The PDK used here is ASAP7 with modified .lib files: the timing, capacitance and power values were changed, while the .lef, .gds and wire RC files are unchanged. All results below are for the modified .lib, and differ from what the original PDK gives.

==> config.mk <==
export PLATFORM = asap7
export DESIGN_NAME = serword_rx
export DESIGN_NICKNAME = d
export VERILOG_FILES = /design/src/rtl/serword_rx.sv
export SDC_FILE = /design/constraint.sdc
export NUM_CORES = 1
export LEC_CHECK = 0
export ABC_AREA = 1
export BC_NLDM_LIB_FILES = /design/modified/asap7sc7p5t_AO_RVT_FF_nldm_211120.lib /design/modified/asap7sc7p5t_INVBUF_RVT_FF_nldm_220122.lib /design/modified/asap7sc7p5t_OA_RVT_FF_nldm_211120.lib /design/modified/asap7sc7p5t_SIMPLE_RVT_FF_nldm_211120.lib /design/modified/asap7sc7p5t_SEQ_RVT_FF_nldm_220123.lib
export BUFFER_PORTS_ARGS = -buffer_cell BUFx3_ASAP7_75t_R
export CORE_ASPECT_RATIO = 0.75
export CORE_MARGIN = 2
export CORE_UTILIZATION = 51
export CORNER = BC
export CTS_CLUSTER_DIAMETER = 10
export DETAILED_ROUTE_END_ITERATION = 7
export HOLD_SLACK_MARGIN = 12.0
export PLACE_DENSITY = 0.75
export SYNTH_ARGS = -nofsm -noshare
export SYNTH_HDL_FRONTEND = slang
export SYNTH_SLANG_ARGS = --single-unit
export TNS_END_PERCENT = 10
==> constraint.sdc <==
# times in ps, capacitances in fF
create_clock -name clk -period 255 [get_ports clk]
set_input_delay 38.25 -clock clk [delete_from_list [all_inputs] [get_ports clk]]
set_output_delay 38.25 -clock clk [all_outputs]
set_load 0.5 [all_outputs]
==> src/rtl/serword_rx.sv <==
// Receive-side deserializer for the counter-snapshot serial link: rebuilds MSB-first
// words from an oversampled bit clock and reports the mod-2^WIDTH delta to the previous word.
//
// state | meaning
// HUNT  | after reset, wait for an idle gap before trusting bit edges
// IDLE  | between frames, next edge starts a word
// RECV  | shifting bits in, counting to WIDTH
// DONE  | word delivered, expecting an idle gap
// ERR   | overlong frame, ignore edges until an idle gap
module serword_rx #(
  parameter int WIDTH = 30,
  parameter int GAP   = 4096,
  parameter int CW    = 13
) (
  input  logic             clk,
  input  logic             reset,
  input  logic             sclk,
  input  logic             sdin,
  output logic [WIDTH-1:0] word,
  output logic [WIDTH-1:0] delta,
  output logic             valid,
  output logic             first,
  output logic             ferr
);

  localparam int BW = $clog2(WIDTH + 1);

  typedef enum logic [2:0] {HUNT, IDLE, RECV, DONE, ERR} state_t;

  state_t           state, state_nxt;
  logic             sc_s1, sc_s2, sc_s3, sd_s1, sd_s2;
  logic             sedge, gap;
  logic [CW-1:0]    gcnt;
  logic [BW-1:0]    bitcnt;
  logic [WIDTH-2:0] shreg;
  logic [WIDTH-1:0] prev, assembled;
  logic             seen;
  logic             start, shift, complete, ferr_nxt;

  always_ff @(posedge clk or posedge reset) begin
    if (reset) begin
      sc_s1 <= 1'b0;
      sc_s2 <= 1'b0;
      sc_s3 <= 1'b0;
      sd_s1 <= 1'b0;
      sd_s2 <= 1'b0;
    end else begin
      sc_s1 <= sclk;
      sc_s2 <= sc_s1;
      sc_s3 <= sc_s2;
      sd_s1 <= sdin;
      sd_s2 <= sd_s1;
    end
  end

  assign sedge = sc_s2 & ~sc_s3;

  // Counter saturates at GAP so the terminal compare at GAP-1 fires once per idle period.
  always_ff @(posedge clk or posedge reset) begin
    if (reset)                  gcnt <= '0;
    else if (sedge)             gcnt <= '0;
    else if (gcnt != CW'(GAP))  gcnt <= gcnt + 1'b1;
  end

  assign gap       = (gcnt == CW'(GAP - 1)) & ~sedge;
  assign assembled = {shreg, sd_s2};

  always_ff @(posedge clk or posedge reset) begin
    if (reset) state <= HUNT;
    else       state <= state_nxt;
  end

  always_comb begin
    state_nxt = state;
    case (state)
      HUNT: if (gap) state_nxt = IDLE;
      IDLE: if (sedge) state_nxt = RECV;
      RECV: begin
        if (sedge && bitcnt == BW'(WIDTH - 1)) state_nxt = DONE;
        else if (gap)                          state_nxt = IDLE;
      end
      DONE: begin
        if (gap)        state_nxt = IDLE;
        else if (sedge) state_nxt = ERR;
      end
      ERR:  if (gap) state_nxt = IDLE;
      default: state_nxt = HUNT;
    endcase
  end

  always_comb begin
    start    = (state == IDLE) & sedge;
    shift    = (state == RECV) & sedge;
    complete = shift & (bitcnt == BW'(WIDTH - 1));
    ferr_nxt = ((state == RECV) & gap) | ((state == DONE) & sedge);
  end

  always_ff @(posedge clk or posedge reset) begin
    if (reset) begin
      shreg  <= '0;
      bitcnt <= '0;
      prev   <= '0;
      word   <= '0;
      delta  <= '0;
      valid  <= 1'b0;
      first  <= 1'b0;
      ferr   <= 1'b0;
      seen   <= 1'b0;
    end else begin
      valid <= complete;
      first <= complete & ~seen;
      ferr  <= ferr_nxt;
      if (start) begin
        shreg  <= {{(WIDTH-2){1'b0}}, sd_s2};
        bitcnt <= BW'(1);
      end else if (shift) begin
        shreg  <= assembled[WIDTH-2:0];
        bitcnt <= bitcnt + 1'b1;
      end
      if (complete) begin
        word  <= assembled;
        delta <= assembled - prev;
        prev  <= assembled;
        seen  <= 1'b1;
      end
    end
  end

endmodule

==> asap7_excerpts/config.mk <==
# From asap7/config.mk (excerpt)
# The design's config.mk overrides what is set with ?=.
export DONT_USE_CELLS          = *x1p*_ASAP7* *xp*_ASAP7*
export DONT_USE_CELLS          += SDF* ICG*
export PLACE_DENSITY ?= 0.60
export MIN_ROUTING_LAYER       ?= M2
export MIN_CLK_ROUTING_LAYER   ?= M4
export MAX_ROUTING_LAYER       ?= M7
==> asap7_excerpts/tech.lef <==
# From asap7/lef/asap7_tech_1x_201209.lef (excerpt)
LAYER M1
  TYPE ROUTING ;
  DIRECTION VERTICAL ;
  PITCH 0.036 ;
  WIDTH 0.018 ;
END M1
LAYER M2
  TYPE ROUTING ;
  DIRECTION HORIZONTAL ;
  WIDTH 0.018 ;
  PITCH 0.045 0.036 ;
END M2
LAYER M3
  TYPE ROUTING ;
  DIRECTION VERTICAL ;
  PITCH 0.036 ;
  WIDTH 0.018 ;
END M3
LAYER M4
  TYPE ROUTING ;
  DIRECTION HORIZONTAL ;
  PITCH 0.048 ;
  WIDTH 0.024 ;
END M4
LAYER M5
  TYPE ROUTING ;
  DIRECTION VERTICAL ;
  PITCH 0.048 ;
  WIDTH 0.024 ;
END M5
LAYER M6
  TYPE ROUTING ;
  DIRECTION HORIZONTAL ;
  PITCH 0.064 ;
  WIDTH 0.032 ;
END M6
LAYER M7
  TYPE ROUTING ;
  DIRECTION VERTICAL ;
  PITCH 0.064 ;
  WIDTH 0.032 ;
  TYPE ROUTING ;
  DIRECTION VERTICAL ;
END M7
# From asap7/lef/asap7sc7p5t_28_R_1x_220121a.lef (excerpt)
SITE asap7sc7p5t
  CLASS CORE ;
  SIZE 0.054 BY 0.270 ;
END asap7sc7p5t
==> asap7_excerpts/setRC.tcl <==
# From asap7/setRC.tcl (excerpt)
# kohm/um and fF/um, for estimates until the routed wires are extracted.
set_layer_rc -layer M2 -resistance 4.62311E-02 -capacitance 1.84542E-01
set_layer_rc -layer M3 -resistance 3.63251E-02 -capacitance 1.53955E-01
set_layer_rc -layer M4 -resistance 2.03083E-02 -capacitance 1.89434E-01
set_layer_rc -layer M5 -resistance 1.93005E-02 -capacitance 1.71593E-01
set_layer_rc -layer M6 -resistance 1.18619E-02 -capacitance 1.76146E-01
set_layer_rc -layer M7 -resistance 1.25311E-02 -capacitance 1.47030E-01
set_wire_rc -signal -resistance 3.23151E-02 -capacitance 1.73323E-01
set_wire_rc -clock -resistance 5.13971E-02 -capacitance 1.44549E-01
==> asap7_excerpts/modified/cells.lib <==
/* Modified .lib (not the original ASAP7 values) */
/* An excerpt, not the whole library; the values are the modified ones that the flow read. It holds,
   for a selection of cell families, the type with the most instances after synthesis of run 1. Some
   cells of the worst setup path after synthesis of run 1 are included. Some of that path's arcs
   have their delay table, with only the index points near the path's slews and loads. Where several
   tables fit an arc's edges, the slowest sets its delay; tables that set no delay on this path are
   left out. Further tables are examples, with their first few index points only. Units and nominal
   conditions, the same in each file, are given once. Other cells, attributes and tables are
   omitted. */
/* /design/modified/asap7sc7p5t_AO_RVT_FF_nldm_211120.lib (modified) */
library (asap7sc7p5t_AO_RVT_FF_nldm_211120) {
  delay_model : table_lookup;
  capacitive_load_unit (1,ff);
  leakage_power_unit : "1pW";
  time_unit : "1ps";
  voltage_unit : "1V";
  input_threshold_pct_fall : 50;
  input_threshold_pct_rise : 50;
  nom_voltage : 0.77;
  output_threshold_pct_fall : 50;
  output_threshold_pct_rise : 50;
  slew_lower_threshold_pct_fall : 10;
  slew_lower_threshold_pct_rise : 10;
  slew_upper_threshold_pct_fall : 90;
  slew_upper_threshold_pct_rise : 90;
  lu_table_template (delay_template_7x7_x1) {
    variable_1 : input_net_transition;
    variable_2 : total_output_net_capacitance;
  }
  cell (AO21x1_ASAP7_75t_R) {
    area : 0.08748;
    leakage_power () {
      value : 109.9;
    }
    pin (Y) {
      direction : output;
      function : "(A1 * A2) + (B)";
      max_capacitance : 46.08;
      timing () {
        related_pin : "A1";
        timing_sense : positive_unate;
        timing_type : combinational;
        cell_rise (delay_template_7x7_x1) {
          index_1 ("5, 10");
          index_2 ("0.72, 1.44");
          values ( \
            "11.9363, 14.1383", \
            "12.7862, 14.9918" \
          );
        }
      }
    }
    pin (A1) {
      direction : input;
      capacitance : 0.607608;
    }
    pin (A2) {
      direction : input;
      capacitance : 0.62149;
    }
    pin (B) {
      direction : input;
      capacitance : 0.621774;
    }
  }
}
/* /design/modified/asap7sc7p5t_INVBUF_RVT_FF_nldm_220122.lib (modified) */
library (asap7sc7p5t_INVBUF_RVT_FF_nldm_211120) {
  lu_table_template (delay_template_7x7_x1) {
    variable_1 : input_net_transition;
    variable_2 : total_output_net_capacitance;
  }
  power_lut_template (power_template_7x7_x1) {
    variable_1 : input_transition_time;
    variable_2 : total_output_net_capacitance;
  }
  cell (BUFx2_ASAP7_75t_R) {
    area : 0.0729;
    leakage_power () {
      value : 100.025;
    }
    pin (Y) {
      direction : output;
      function : "A";
      max_capacitance : 92.16;
      timing () {
        related_pin : "A";
        timing_sense : positive_unate;
        timing_type : combinational;
        cell_rise (delay_template_7x7_x1) {
          index_1 ("5, 10");
          index_2 ("1.44, 2.88");
          values ( \
            "14.373, 16.9633", \
            "16.1, 18.6837" \
          );
        }
      }
    }
    pin (A) {
      direction : input;
      capacitance : 0.594353;
    }
  }
  cell (INVx1_ASAP7_75t_R) {
    area : 0.04374;
    leakage_power () {
      value : 55.7737;
    }
    pin (Y) {
      direction : output;
      function : "!A";
      max_capacitance : 46.08;
      timing () {
        related_pin : "A";
        timing_sense : negative_unate;
        timing_type : combinational;
        cell_rise (delay_template_7x7_x1) {
          index_1 ("20, 40");
          index_2 ("0.72, 1.44, 2.88");
          values ( \
            "6.51475, 8.66595, 12.0557", \
            "8.68695, 11.5396, 16.0805" \
          );
        }
      }
      internal_power () {
        related_pin : "A";
        rise_power (power_template_7x7_x1) {
          index_1 ("5, 10");
          index_2 ("0.72, 1.44, 2.88");
          values ( \
            "0.0858627, 0.0884307, 0.0905377", \
            "0.0826711, 0.0842166, 0.0857808" \
          );
        }
      }
    }
    pin (A) {
      direction : input;
      capacitance : 0.847808;
    }
  }
}
/* /design/modified/asap7sc7p5t_OA_RVT_FF_nldm_211120.lib (modified) */
library (asap7sc7p5t_OA_RVT_FF_nldm_211120) {
  lu_table_template (delay_template_7x7_x1) {
    variable_1 : input_net_transition;
    variable_2 : total_output_net_capacitance;
  }
  power_lut_template (power_template_7x7_x1) {
    variable_1 : input_transition_time;
    variable_2 : total_output_net_capacitance;
  }
  cell (OAI21x1_ASAP7_75t_R) {
    area : 0.11664;
    leakage_power () {
      value : 119.963;
    }
    pin (Y) {
      direction : output;
      function : "(!A1 * !A2) + (!B)";
      max_capacitance : 46.08;
      timing () {
        related_pin : "A2";
        timing_sense : negative_unate;
        timing_type : combinational;
        cell_fall (delay_template_7x7_x1) {
          index_1 ("10, 20");
          index_2 ("0.72, 1.44, 2.88, 5.76");
          values ( \
            "7.25109, 8.88157, 11.8952, 17.8491", \
            "8.61653, 10.4588, 13.7671, 19.9399" \
          );
        }
      }
      internal_power () {
        related_pin : "B";
        when : "(!A1 * A2)";
        rise_power (power_template_7x7_x1) {
          index_1 ("5, 10");
          index_2 ("0.72, 1.44, 2.88");
          values ( \
            "0.304865, 0.31076, 0.318959", \
            "0.297803, 0.30136, 0.308876" \
          );
        }
      }
    }
    pin (A1) {
      direction : input;
      capacitance : 1.16486;
    }
    pin (A2) {
      direction : input;
      capacitance : 1.01418;
    }
    pin (B) {
      direction : input;
      capacitance : 1.29616;
    }
  }
}
/* /design/modified/asap7sc7p5t_SIMPLE_RVT_FF_nldm_211120.lib (modified) */
library (asap7sc7p5t_SIMPLE_RVT_FF_nldm_250407) {
  lu_table_template (delay_template_7x7) {
    variable_1 : input_net_transition;
    variable_2 : total_output_net_capacitance;
  }
  cell (AND2x2_ASAP7_75t_R) {
    area : 0.08748;
    cell_leakage_power : 114.237;
    leakage_power () {
      value : 114.237;
    }
    pin (Y) {
      direction : output;
      function : "(A * B)";
      max_capacitance : 92.16;
      timing () {
        related_pin : "A";
        timing_sense : positive_unate;
        timing_type : combinational;
        cell_rise (delay_template_7x7) {
          index_1 ("5, 10");
          index_2 ("1.44, 2.88");
          values ( \
            "13.3404, 15.6247", \
            "14.2309, 16.513" \
          );
        }
      }
    }
    pin (A) {
      direction : input;
      capacitance : 0.62208;
    }
    pin (B) {
      direction : input;
      capacitance : 0.634712;
    }
  }
  cell (FAx1_ASAP7_75t_R) {
    area : 0.20412;
    pin (CON) {
      direction : output;
      function : "(!A * !B) + (!A * !CI) + (!B * !CI)";
      max_capacitance : 46.08;
      timing () {
        related_pin : "CI";
        timing_sense : negative_unate;
        timing_type : combinational;
        when : "(!A * B)";
        cell_rise (delay_template_7x7) {
          index_1 ("10, 20, 40");
          index_2 ("0.72, 1.44");
          values ( \
            "14.4532, 18.2433", \
            "17.4424, 21.2155", \
            "22.3465, 26.9346" \
          );
        }
      }
    }
    pin (SN) {
      direction : output;
      function : "(A * B * !CI) + (A * !B * CI) + (!A * B * CI) + (!A * !B * !CI)";
      max_capacitance : 46.08;
    }
    pin (A) {
      direction : input;
      capacitance : 2.77886;
    }
    pin (B) {
      direction : input;
      capacitance : 3.04909;
    }
    pin (CI) {
      direction : input;
      capacitance : 2.24575;
    }
  }
  cell (MAJx2_ASAP7_75t_R) {
    area : 0.13122;
    cell_leakage_power : 187.984;
    leakage_power () {
      value : 187.984;
    }
    pin (Y) {
      direction : output;
      function : "(A * B) + (A * C) + (B * C)";
      max_capacitance : 92.16;
    }
    pin (A) {
      direction : input;
      capacitance : 0.897721;
    }
    pin (B) {
      direction : input;
      capacitance : 1.70095;
    }
    pin (C) {
      direction : input;
      capacitance : 1.4648;
    }
  }
  cell (NAND2x1_ASAP7_75t_R) {
    area : 0.08748;
    cell_leakage_power : 61.3392;
    leakage_power () {
      value : 61.3392;
    }
    pin (Y) {
      direction : output;
      function : "(!A) + (!B)";
      max_capacitance : 46.08;
      timing () {
        related_pin : "A";
        timing_sense : negative_unate;
        timing_type : combinational;
        cell_rise (delay_template_7x7) {
          index_1 ("5, 10, 20");
          index_2 ("0.72, 1.44, 2.88");
          values ( \
            "8.53043, 10.7329, 15.0142", \
            "10.3334, 12.549, 16.8595", \
            "13.5237, 16.16, 20.6404" \
          );
        }
      }
    }
    pin (A) {
      direction : input;
      capacitance : 1.08977;
    }
    pin (B) {
      direction : input;
      capacitance : 1.09136;
    }
  }
  cell (NOR2x1_ASAP7_75t_R) {
    area : 0.08748;
    cell_leakage_power : 55.0475;
    leakage_power () {
      value : 55.0475;
    }
    pin (Y) {
      direction : output;
      function : "(!A * !B)";
      max_capacitance : 46.08;
      timing () {
        related_pin : "B";
        timing_sense : negative_unate;
        timing_type : combinational;
        cell_fall (delay_template_7x7) {
          index_1 ("10, 20, 40");
          index_2 ("2.88, 5.76, 11.52");
          values ( \
            "14.7177, 22.6745, 38.3551", \
            "18.2641, 26.3382, 42.0752", \
            "23.4087, 33.4083, 49.585" \
          );
        }
      }
    }
    pin (A) {
      direction : input;
      capacitance : 1.11123;
    }
    pin (B) {
      direction : input;
      capacitance : 1.12627;
    }
  }
  cell (OR2x2_ASAP7_75t_R) {
    area : 0.08748;
    cell_leakage_power : 101.459;
    leakage_power () {
      value : 101.459;
    }
    pin (Y) {
      direction : output;
      function : "(A) + (B)";
      max_capacitance : 92.16;
      timing () {
        related_pin : "A";
        timing_sense : positive_unate;
        timing_type : combinational;
        cell_rise (delay_template_7x7) {
          index_1 ("5, 10");
          index_2 ("1.44, 2.88, 5.76");
          values ( \
            "9.99859, 11.6473, 14.5538", \
            "11.0911, 12.7355, 15.6474" \
          );
        }
      }
    }
    pin (A) {
      direction : input;
      capacitance : 0.608566;
    }
    pin (B) {
      direction : input;
      capacitance : 0.606365;
    }
  }
  cell (TIEHIx1_ASAP7_75t_R) {
    area : 0.04374;
    cell_leakage_power : 1.33186;
    leakage_power () {
      value : 1.33186;
    }
    pin (H) {
      direction : output;
      function : "1";
    }
  }
  cell (XOR2x2_ASAP7_75t_R) {
    area : 0.16038;
    cell_leakage_power : 219.231;
    leakage_power () {
      value : 219.231;
    }
    pin (Y) {
      direction : output;
      function : "(A * !B) + (!A * B)";
      max_capacitance : 92.16;
      timing () {
        related_pin : "A";
        timing_sense : non_unate;
        timing_type : combinational;
        cell_rise (delay_template_7x7) {
          index_1 ("10, 20");
          index_2 ("1.44, 2.88");
          values ( \
            "28.4565, 31.4558", \
            "31.4124, 34.4142" \
          );
        }
      }
    }
    pin (A) {
      direction : input;
      capacitance : 1.01574;
    }
    pin (B) {
      direction : input;
      capacitance : 1.10337;
    }
  }
}
/* /design/modified/asap7sc7p5t_SEQ_RVT_FF_nldm_220123.lib (modified) */
library (asap7sc7p5t_SEQ_RVT_FF_nldm_220123) {
  lu_table_template (delay_template_7x7) {
    variable_1 : input_net_transition;
    variable_2 : total_output_net_capacitance;
  }
  power_lut_template (passive_power_template_7x1) {
    variable_1 : input_transition_time;
  }
  cell (DFFASRHQNx1_ASAP7_75t_R) {
    area : 0.37908;
    leakage_power () {
      value : 335.581;
    }
    pin (QN) {
      direction : output;
      function : "IQN";
      max_capacitance : 46.08;
      timing () {
        related_pin : "CLK";
        timing_sense : non_unate;
        timing_type : rising_edge;
        cell_fall (delay_template_7x7) {
          index_1 ("5, 10");
          index_2 ("2.88, 5.76");
          values ( \
            "53.7701, 64.8484", \
            "55.5387, 66.6136" \
          );
        }
      }
    }
    pin (CLK) {
      direction : input;
      capacitance : 0.709444;
      internal_power () {
        when : "(!D * !RESETN * !SETN * !QN)";
        rise_power (passive_power_template_7x1) {
          index_1 ("5, 10, 20");
          values ( \
            "0.217425, 0.214279, 0.211232" \
          );
        }
      }
    }
    pin (D) {
      direction : input;
      capacitance : 0.879035;
    }
    pin (RESETN) {
      direction : input;
      capacitance : 1.1321;
    }
    pin (SETN) {
      direction : input;
      capacitance : 1.64189;
    }
    ff (IQN,IQNN) {
      clear : "!SETN";
      clocked_on : "CLK";
      next_state : "!D";
      preset : "!RESETN";
    }
  }
}
(results with the modified .lib)
=== The excerpt's cells in the synthesized netlist of run 1 ===
{| class="wikitable"
|+ Cells by type
! cell !! number !! area (um^2)
|-
| INVx1 || 151 || 6.605
|-
| DFFASRHQNx1 || 119 || 45.111
|-
| AO21x1 || 74 || 6.474
|-
| NAND2x1 || 67 || 5.861
|-
| AND2x2 || 61 || 5.336
|-
| OAI21x1 || 60 || 6.998
|-
| NOR2x1 || 41 || 3.587
|-
| OR2x2 || 23 || 2.012
|-
| XOR2x2 || 22 || 3.528
|-
| BUFx2 || 20 || 1.458
|-
| MAJx2 || 10 || 1.312
|-
| FAx1 || 1 || 0.204
|-
| TIEHIx1 || 1 || 0.044
|-
| types not in the excerpt (19) || 187 || 22.832
|-
| all cells || 837 || 111.362
|}

=== Cell delays on the worst setup path before layout of run 1 ===
No wires, ideal clock.

* Path kind: flip-flop to flip-flop
* Launch clock arrival: 0.0 ps

{| class="wikitable"
|+ Arc by arc
! cell !! timing arc !! edge in and out !! input slew (ps) !! load capacitance (fF) !! cell delay (ps)
|-
| DFFASRHQNx1 || CLK->QN || rise->fall || 0.0 || 3.27 || 53.5
|-
| INVx1 || A->Y || fall->rise || 33.0 || 2.34 || 13.1
|-
| NOR2x1 || B->Y || rise->fall || 16.4 || 2.93 || 17.1
|-
| FAx1 || CI->CON || fall->rise || 25.7 || 0.85 || 19.5
|-
| INVx1 || A->Y || rise->fall || 33.0 || 1.91 || 10.3
|-
| AOI21x1 || B->Y || fall->rise || 12.7 || 2.09 || 13.0
|-
| OAI21x1 || A2->Y || rise->fall || 18.2 || 2.64 || 12.9
|-
| OAI21x1 || A2->Y || fall->rise || 19.4 || 3.19 || 18.0
|-
| AOI21x1 || A2->Y || rise->fall || 26.1 || 4.30 || 16.7
|-
| OAI21x1 || A2->Y || fall->rise || 24.8 || 0.94 || 12.3
|-
| XOR2x2 || A->Y || rise->rise || 14.8 || 0.61 || 28.1
|-
| AO21x1 || A1->Y || rise->rise || 7.7 || 0.88 || 12.9
|}

* Arrival time: 227.5 ps
* Required time: 237.9 ps
* Path slack: 10.4 ps

(results with the modified .lib)
==> impl_metrics.json, run 1 <==
{
  "via_per_inst": 6.89,
  "setup_tns_ps": -411,
  "grt_pass1_wl_mm": 3.74,
  "vias": 8026,
  "synth_cell_types": 32,
  "power_mw": 1.32,
  "r2r_cells": 7,
  "intPower_mw": 0.847,
  "fillers": 1134,
  "yosysSeqAreaShare_pct": 40.5,
  "ios": 67,
  "netlist_instances": 837,
  "routed_wl_mm": 2.35,
  "synth_fa_ha_area_share_pct": 1.36,
  "netlist.area_leader.share_pct": 40.5,
  "synthSimpleGateAreaFrac_pct": 22.7,
  "drcViolationCount": 0,
  "hold_viol_final": 0,
  "crit_top_cell": "AND2x2",
  "drtIter0Drc": 265,
  "synth_xor_area_share_pct": 6.38,
  "grt_max_degree": 64,
  "worst_slack_ps": -23.8,
  "critPathMaxStageDelay_ps": 51,
  "instances_no_fill": 1165,
  "drv_cap": 0,
  "place_inst": 1120,
  "power_leakage_nw": 111,
  "r2r_setup_slack_ps": -24,
  "core_area_um2": 211,
  "switchingPower_mw": 0.471,
  "start_util_pct": 52.7,
  "syn_area_um2": 111,
  "pwr-share-clk_pct": 74.0,
  "power_frac_comb_pct": 5.8,
  "status": "finished, violations left",
  "hpwl_mm": 1.80,
  "synth_comb_area_leader": "simple AND/OR/NAND/NOR gates",
  "tritoncts.num_buffers": 17,
  "p_sw_share_pct": 35.8,
  "min-delay-start": "sdin",
  "post-route-min-period_ps": 279,
  "final_util_pct": 63.3,
  "drive_gt1_share_pct": 30.3,
  "finalMaxSlewViolations": 0,
  "worst_setup_path_end_kind": "flop",
  "required_ps": 310,
  "cts_tree": "done",
  "path_cells": "INVx2, AND2x2, AND5x2, NAND2x2, BUFx24, AND2x2, AOI21x1",
  "track_usage_pct": 8.26,
  "synthToLayoutAreaGrowth_pct": 20.1,
  "dieHeight_um": 16.8,
  "grt-ovfl-total": 0,
  "die_w_um": 21.1,
  "powerDensity_nw_per_um2": 9850,
  "fmax_mhz": 3590,
  "root_buffer": "BUFx4",
  "seq_power_share_pct": 20.2,
  "rr_startpoint": "sc_s2",
  "firstDrtPassIters": 4,
  "avgSynthCellArea_um2": 0.133,
  "synth_compound_area_share_pct": 21.5,
  "maxSlewHeadroom_pct": 50.7,
  "cp_top_family": "simple AND/OR/NAND/NOR gates",
  "path_clk_slew_ps": 18,
  "wl_per_cell_um": 2.01,
  "multi_input_area_um2": 57.9,
  "post-place-ws_ps": 11.8,
  "h-tree-depth": 4,
  "clk_path_buf_depth": 2,
  "crit_type": "reg2reg",
  "fin_skew_ps": 7.47,
  "ir_worst_vdd_mv": 5.67,
  "cp_slowest_cell": "DFFASRHQNx1",
  "ys_warn_count": 1,
  "dieArea_um2": 354,
  "critPathArrivalTime_ps": 334,
  "violations": "negative setup slack",
  "synth_top_area_cell": "DFFASRHQNx1",
  "cp-start-kind": "flop",
  "ys_seq_elements": 119,
  "yosys-top-cells-area": "DFFASRHQNx1 (41%), OAI21x1 (6.3%), INVx1 (5.9%), AO21x1 (5.8%), NAND2x1 (5.3%)",
  "period_share_pct": 109,
  "numPortBuffers": 66,
  "drtAntennaViolNets": 0,
  "gp_congestion": 0.566,
  "cp_num_buf_inv": 2,
  "grt_pass1_vias": 7059,
  "rows": 46,
  "nNetsFinal": 1065,
  "r2r-end": "delta[22]",
  "min_path_cells": 5,
  "rsz0062_at_grt": "yes",
  "min_path_type": "in2reg",
  "seqCellArea_um2": 45.1,
  "antennaDiodeCount": 0,
  "setup_violations": 33,
  "clk_latency_ps": 75,
  "worst_hold_path.endpoint": "sd_s1",
  "clkSinkCount": 119,
  "cp_max_fo": 63,
  "worst_slew_pin_slew_ps": 158
}
-- metrics by stage --
| stage | hold WS (ps) | area (um^2) |
|---|---|---|
| final | 14.5 | 134 |
| after global routing | 13.7 | 134 |
| after CTS | 14.3 | 134 |
| after detailed placement | 35.3 | 126 |
| after global placement | 35.1 | 126 |
| after floorplan | 26.8 | 117 |
-- power groups by stage --
stage                     combinational, mW  clock [mW]  sequential, mW
final                                0.0761       0.976           0.266
after global routing                 0.0811        1.01           0.266
after CTS                            0.0754       0.982           0.266
after detailed placement             0.0719           0           0.273
after global placement               0.0713           0           0.273
after floorplan                      0.0615           0           0.273
-- final cells by class --
| type | count | share of cell area (%) |
|---|---|---|
| Multi-Input combinational cell | 542 | 43.3 |
| Tie cell | 119 | 3.89 |
| Inverter | 153 | 5.05 |
| Tap cell | 92 | 2.01 |
| Timing Repair Buffer | 108 | 7.38 |
| Clock buffer | 24 | 3.98 |
| Sequential cell | 119 | 33.7 |
| Clock inverter | 8 | 0.697 |
-- flip-flops by register name (all words and copies together) (netlist names), 3 cells and up --
register / flops
shreg: 29
prev: 30
delta: 30
gcnt: 13
state: 3
bitcnt: 5
-- synthesized netlist by cell type --
cell type    count
AND2x2          61
AND3x1          21
AND4x1           1
AND5x1           2
AND5x2           1
AO21x1          74
AO21x2           1
AO32x1          27
AOI211x1         2
AOI21x1         47
AOI22x1          2
BUFx2           20
BUFx3            2
DFFASRHQNx1    119
FAx1             1
INVx1          151
INVx2            2
MAJx2           10
NAND2x1         67
NAND2x2         20
NOR2x1          41
NOR2x2          13
OA21x2          11
OAI21x1         60
OR2x2           23
OR3x1           10
OR4x1            2
OR5x1            1
TIEHIx1          1
XNOR2x1          3
XNOR2x2         19
XOR2x2          22
-- worst max-delay path by stage --
stage                     end  startpoint  depth (start not counted)  slack, ps
finish              delta[22]       sc_s2                          7        -24
global route        delta[18]       sd_s2                         11         -2
CTS                 delta[18]       sd_s2                         11          6
detailed placement  delta[18]       sd_s2                         11         12
global placement    delta[18]       sd_s2                         11         15
floorplan           delta[18]       sd_s2                         11         10
-- tightest hold or removal path: stages --
cell   delay (ps)
BUFx2          12
BUFx2          14
BUFx2          14
BUFx3          13
BUFx2          14
-- cell families after synthesis --
group	Yosys count
AND/OR/NAND/NOR	263
flip-flops	119
buffers and inverters	175
XOR/XNOR	44
adder cells (fa/ha/maj)	11
AO/OA/AOI/OAI	224
other	1
-- routing by layer --
metal  wire [um]  vias to the layer above  share of wire, %  global-route usage (%)
M1             -                     3008                 -                       -
M2           962                     4434                41                    22.1
M3          1050                      533                45                    14.6
M4           300                       51                13                    2.46
M5            35                        0               1.5                    1.39
M6             0                        0                 0                       0
M7             0                        -                 0                       0
-- repair_timing --
item,4_1_cts,5_1_grt
resized for setup,0,1
endpoints found under the hold margin,30,0
setup buffers,0,2
setup endpoints to repair,0,1
hold buffers,11,0
-- placed cells by master, fill, tap and decap left out, types with 40 or more instances in the layout --
| cell type | count |
|---|---|
| AND2x2 | 61 |
| AO21x1 | 74 |
| AOI21x1 | 47 |
| BUFx3 | 94 |
| DFFASRHQNx1 | 119 |
| INVx1 | 150 |
| NAND2x1 | 67 |
| NOR2x1 | 40 |
| OAI21x1 | 60 |
| TIEHIx1 | 119 |
Power figures use the tool's default switching activity.
==> inputs of run 2 (changes only) <==
--- a/config.mk
+++ b/config.mk
@@ -15,7 +15,7 @@
 export CTS_CLUSTER_DIAMETER = 10
 export DETAILED_ROUTE_END_ITERATION = 7
 export HOLD_SLACK_MARGIN = 12.0
-export PLACE_DENSITY = 0.75
+export PLACE_DENSITY = 0.72
 export SYNTH_ARGS = -nofsm -noshare
 export SYNTH_HDL_FRONTEND = slang
 export SYNTH_SLANG_ARGS = --single-unit
==> constraint.sdc (replaced) <==
# times in ps, capacitances in fF
create_clock -name clk -period 320 [get_ports clk]
set_input_delay 48 -clock clk [delete_from_list [all_inputs] [get_ports clk]]
set_output_delay 48 -clock clk [all_outputs]
set_load 0.5 [all_outputs]
(results with the modified .lib)
==> impl_metrics.json, run 2 (synthesized netlist as in run 1, its figures left out) <==
{
  "synthToLayoutAreaGrowth_pct": 16.9,
  "numPortBuffers": 66,
  "period_share_pct": 89.0,
  "maxSlewHeadroom_pct": 49.8,
  "core_area_um2": 211,
  "track_usage_pct": 7.99,
  "setup_tns_ps": 0,
  "grt_pass1_vias": 6890,
  "grt-ovfl-total": 0,
  "cts.repair.resized": 0,
  "critPathMaxStageDelay_ps": 51,
  "setup_violations": 0,
  "drtAntennaViolNets": 0,
  "antennaDiodeCount": 0,
  "cp-start-kind": "flop",
  "layout_commonest_cell": "INVx1",
  "powerDensity_nw_per_um2": 7080,
  "via_per_inst": 6.87,
  "status": "completed",
  "ios": 67,
  "wl_per_cell_um": 2.02,
  "drcViolationCount": 0,
  "critPathArrivalTime_ps": 339,
  "tritoncts.num_buffers": 17,
  "grt_max_degree": 57,
  "cp_slowest_cell": "DFFASRHQNx1",
  "post-route-min-period_ps": 285,
  "rsz0062_at_grt": "no",
  "required_ps": 374,
  "place_inst": 1102,
  "fillers": 1153,
  "instances_no_fill": 1144,
  "power_leakage_nw": 104,
  "grt_pass1_wl_mm": 3.63,
  "min_path_type": "in2async",
  "reg.largest.list": "delta: 30 flops, prev: 30 flops, shreg: 29 flops",
  "clk_path_buf_depth": 2,
  "hold_viol_final": 0,
  "fmax_mhz": 3510,
  "drtIter0Drc": 218,
  "final_cell_mix": "INVx1 (150), DFFASRHQNx1 (119), TIEHIx1 (119)",
  "clk_latency_ps": 74,
  "ir_worst_vdd_mv": 3.23,
  "path_cells": "INVx2, AND2x2, AND5x2, NAND2x2, BUFx3, AND2x2, AOI21x1",
  "cp_max_fo": 44,
  "crit_type": "reg2reg",
  "die_w_um": 21.1,
  "nNetsFinal": 1044,
  "firstDrtPassIters": 4,
  "crit_top_cell": "AND2x2",
  "h-tree-depth": 4,
  "start_util_pct": 52.7,
  "hpwl_mm": 1.80,
  "final_util_pct": 61.6,
  "holdWs_ps": 16.3,
  "dieArea_um2": 354,
  "worst_setup_path_end_kind": "flop",
  "fin_skew_ps": 6.78,
  "vias": 7855,
  "drive_gt1_share_pct": 28.8,
  "root_buffer": "BUFx4",
  "routed_wl_mm": 2.31,
  "finalMaxSlewViolations": 0,
  "cts_tree": "done",
  "path_clk_slew_ps": 15,
  "clkSinkCount": 119,
  "gp_congestion": 0.594,
  "rows": 46,
  "drv_cap": 0,
  "dieHeight_um": 16.8,
  "worst_slew_pin_slew_ps": 161
}
-- run 2: worst max-delay path: cells and delay by family, from the launching register on --
family | cells | cell delay (ps)
buffers and inverters | 2 | 40
DFF | 1 | 51
and+or+nand+nor | 4 | 121
AOI/OAI and AO/OA | 1 | 10
-- run 2: timing repair --
item / in CTS / in global routing
hold buffers: 10 / 0
setup buffers: 0 / 0
endpoints found under the hold margin: 53 / 0
-- run 2: worst paths after layout --
| path | startpoint | end | slack (ps) | depth (start not counted) |
|---|---|---|---|---|
| worst max-delay path | sc_s2 | delta[23] | 35 | 7 |
| worst min-delay path | reset | gcnt[5] | 16 | 4 |
| worst max register to register | sc_s2 | delta[23] | 35 | 7 |
| worst min register to register | sd_s1 | sd_s2 | 35 | 1 |
| max in group asynchronous | reset | delta[11] | 191 | 5 |
| min in group clk | sdin | sd_s1 | 26 | 5 |
-- run 2: power by group --
part           leakage (nW)  switching, mW  internal, mW  total (mW)
combinational          77.9         0.0482        0.0109      0.0592
clock                  5.42          0.323         0.328       0.651
sequential             21.0        0.00516         0.207       0.212
-- run 2: area by class of cell --
cell class                 count  area (um^2)  share of cell area [%]
inverter                     153         6.75                    5.19
clock inverter                11         1.18                   0.907
clock buffer                  21         3.86                    2.97
sequential                   119         45.1                    34.7
tap                           92         2.68                    2.06
timing repair buffer          87         7.52                    5.78
tie                          119         5.21                    4.00
multi-input combinational    542         57.9                    44.4
-- run 2: stage by stage --
step	total power, mW	worst slack [ps]	instance area [um^2]
after floorplan	0.266	43.4	117
after global placement	0.274	61.8	124
after detailed placement	0.274	61.1	124
after CTS	0.926	56.3	130
after global routing	0.949	34.2	130
final	0.922	35.0	130
-- run 2: layer usage --
layer	up-vias	global-route usage, %	routed length, um
M5	0	1.60	44
M4	50	2.49	260
M6	0	0	0
M2	4397	21.2	982
M1	2964	-	-
M7	-	0	0
M3	444	14.0	1030
==> inputs of run 3 (changes only) <==
--- a/config.mk
+++ b/config.mk
@@ -7,7 +7,7 @@
 export LEC_CHECK = 0
 export ABC_AREA = 1
 export BC_NLDM_LIB_FILES = /design/modified/asap7sc7p5t_AO_RVT_FF_nldm_211120.lib /design/modified/asap7sc7p5t_INVBUF_RVT_FF_nldm_220122.lib /design/modified/asap7sc7p5t_OA_RVT_FF_nldm_211120.lib /design/modified/asap7sc7p5t_SIMPLE_RVT_FF_nldm_211120.lib /design/modified/asap7sc7p5t_SEQ_RVT_FF_nldm_220123.lib
-export BUFFER_PORTS_ARGS = -buffer_cell BUFx3_ASAP7_75t_R
+export BUFFER_PORTS_ARGS = -buffer_cell BUFx2_ASAP7_75t_R
 export CORE_ASPECT_RATIO = 0.75
 export CORE_MARGIN = 2
 export CORE_UTILIZATION = 51
(results with the modified .lib)
==> impl_metrics.json, run 3 (synthesized netlist as in run 1, its figures left out) <==
{
  "crit_type": "reg2reg",
  "core_area_um2": 211,
  "start_util_pct": 52.7,
  "clkSinkCount": 119,
  "synthToLayoutAreaGrowth_pct": 17.4,
  "hpwl_mm": 1.79,
  "via_per_inst": 6.80,
  "cp_max_fo": 63,
  "cts_tree": "done",
  "drtIter0Drc": 207,
  "rows": 46,
  "power_leakage_nw": 104,
  "place_inst": 1102,
  "tritoncts.num_buffers": 17,
  "post_dp_cell_area_um2": 123,
  "status": "completed",
  "grt_pass1_vias": 7045,
  "rsz0062_at_grt": "no",
  "firstDrtPassIters": 4,
  "grt-ovfl-total": 0,
  "finalMaxSlewViolations": 0,
  "root_buffer": "BUFx4",
  "fmax_mhz": 3720,
  "cts_setup_buffers": 0,
  "setup_tns_ps": 0,
  "maxSlewHeadroom_pct": 59.2,
  "required_ps": 375,
  "h-tree-depth": 4,
  "post-route-min-period_ps": 269,
  "powerDensity_nw_per_um2": 8140,
  "routed_wl_mm": 2.33,
  "path_clk_slew_ps": 16,
  "gp_congestion": 0.575,
  "power_mw": 1.06,
  "critPathArrivalTime_ps": 323,
  "ir_worst_vdd_mv": 4.92,
  "instances_no_fill": 1145,
  "ios": 67,
  "vias": 7787,
  "final_cell_mix": "INVx1 (150), DFFASRHQNx1 (119), TIEHIx1 (119)",
  "reg.largest.list": "delta: 30 flops, prev: 30 flops, shreg: 29 flops",
  "layout_commonest_cell": "INVx1",
  "r2r_cells": 7,
  "drive_gt1_share_pct": 28.9,
  "nNetsFinal": 1045,
  "dieArea_um2": 354,
  "period_share_pct": 84.1,
  "drtAntennaViolNets": 0,
  "holdWs_ps": 23.5,
  "clk_path_buf_depth": 2,
  "track_usage_pct": 8.18,
  "worst_setup_path_end_kind": "flop",
  "drv_cap": 0,
  "cp-start-kind": "flop",
  "design_area_um2": 131,
  "clk_latency_ps": 73,
  "antennaDiodeCount": 0,
  "grt_pass1_wl_mm": 3.71,
  "grt_max_degree": 64,
  "worst_slew_pin_slew_ps": 130,
  "die_w_um": 21.1,
  "drcViolationCount": 0,
  "fin_skew_ps": 5.31,
  "setup_violations": 0,
  "min_path_type": "in2async",
  "dieHeight_um": 16.8,
  "numPortBuffers": 66,
  "wl_per_cell_um": 2.03,
  "hold_viol_final": 0
}
[run 3: power breakdown]
| part | leakage, nW | total (mW) | switching, mW | internal, mW |
|---|---|---|---|---|
| clock network | 7.06 | 0.793 | 0.319 | 0.474 |
| logic | 75.5 | 0.0595 | 0.0488 | 0.0106 |
| registers | 21.0 | 0.212 | 0.00483 | 0.207 |
| total | 104 | 1.06 | 0.373 | 0.692 |
[run 3: per-layer routing]
layer | wire, um | track usage [%] | vias up | share of wire [%]
M1 | - | - | 2969 | -
M7 | 0 | 0 | - | 0
M6 | 0 | 0 | 0 | 0
M5 | 38 | 1.71 | 0 | 1.6
M2 | 953 | 20.5 | 4327 | 41
M3 | 1090 | 15.2 | 440 | 47
M4 | 246 | 2.62 | 51 | 11
[run 3: final cells by class]
class,count,area [um^2]
sequential,119,45.1
tie,119,5.21
fill,1186,80.6
clock buffer,25,5.55
tap,92,2.68
timing repair buffer,88,6.69
clock inverter,7,0.860
multi-input combinational,542,57.9
inverter,153,6.75
[run 3: repair_timing]
item | 4_1_cts | 5_1_grt
gates resized for setup | 0 | 0
endpoints found under the hold margin | 41 | 3
hold buffers | 10 | 1
[run 3: worst max-delay path, stage by stage, from the launching register on]
cell and delay, ps:
DFFASRHQNx1 51, INVx2 8, AND2x2 31, AND5x2 40, NAND2x2 14, BUFx6f 32, AND2x2 33, AOI21x1 9
[run 3: worst paths after layout]
check,startpoint,to,slack (ps)
hold reg to reg,sc_s1,sc_s2,35
min in group clk,sdin,sd_s1,27
setup reg to reg,sc_s2,delta[23],51
max in group asynchronous,reset,delta[24],185
setup / recovery,sc_s2,delta[23],51
hold / removal,reset,gcnt[3],23
[run 3: stage by stage]
stage | setup WS, ps | util, %
3_3_place_gp | 66.9 | 58.5
3_5_place_dp | 63.1 | 58.5
6_report | 51.0 | 61.9
4_1_cts | 59.5 | 61.8
5_1_grt | 46.6 | 61.9
2_1_floorplan | 43.4 | -
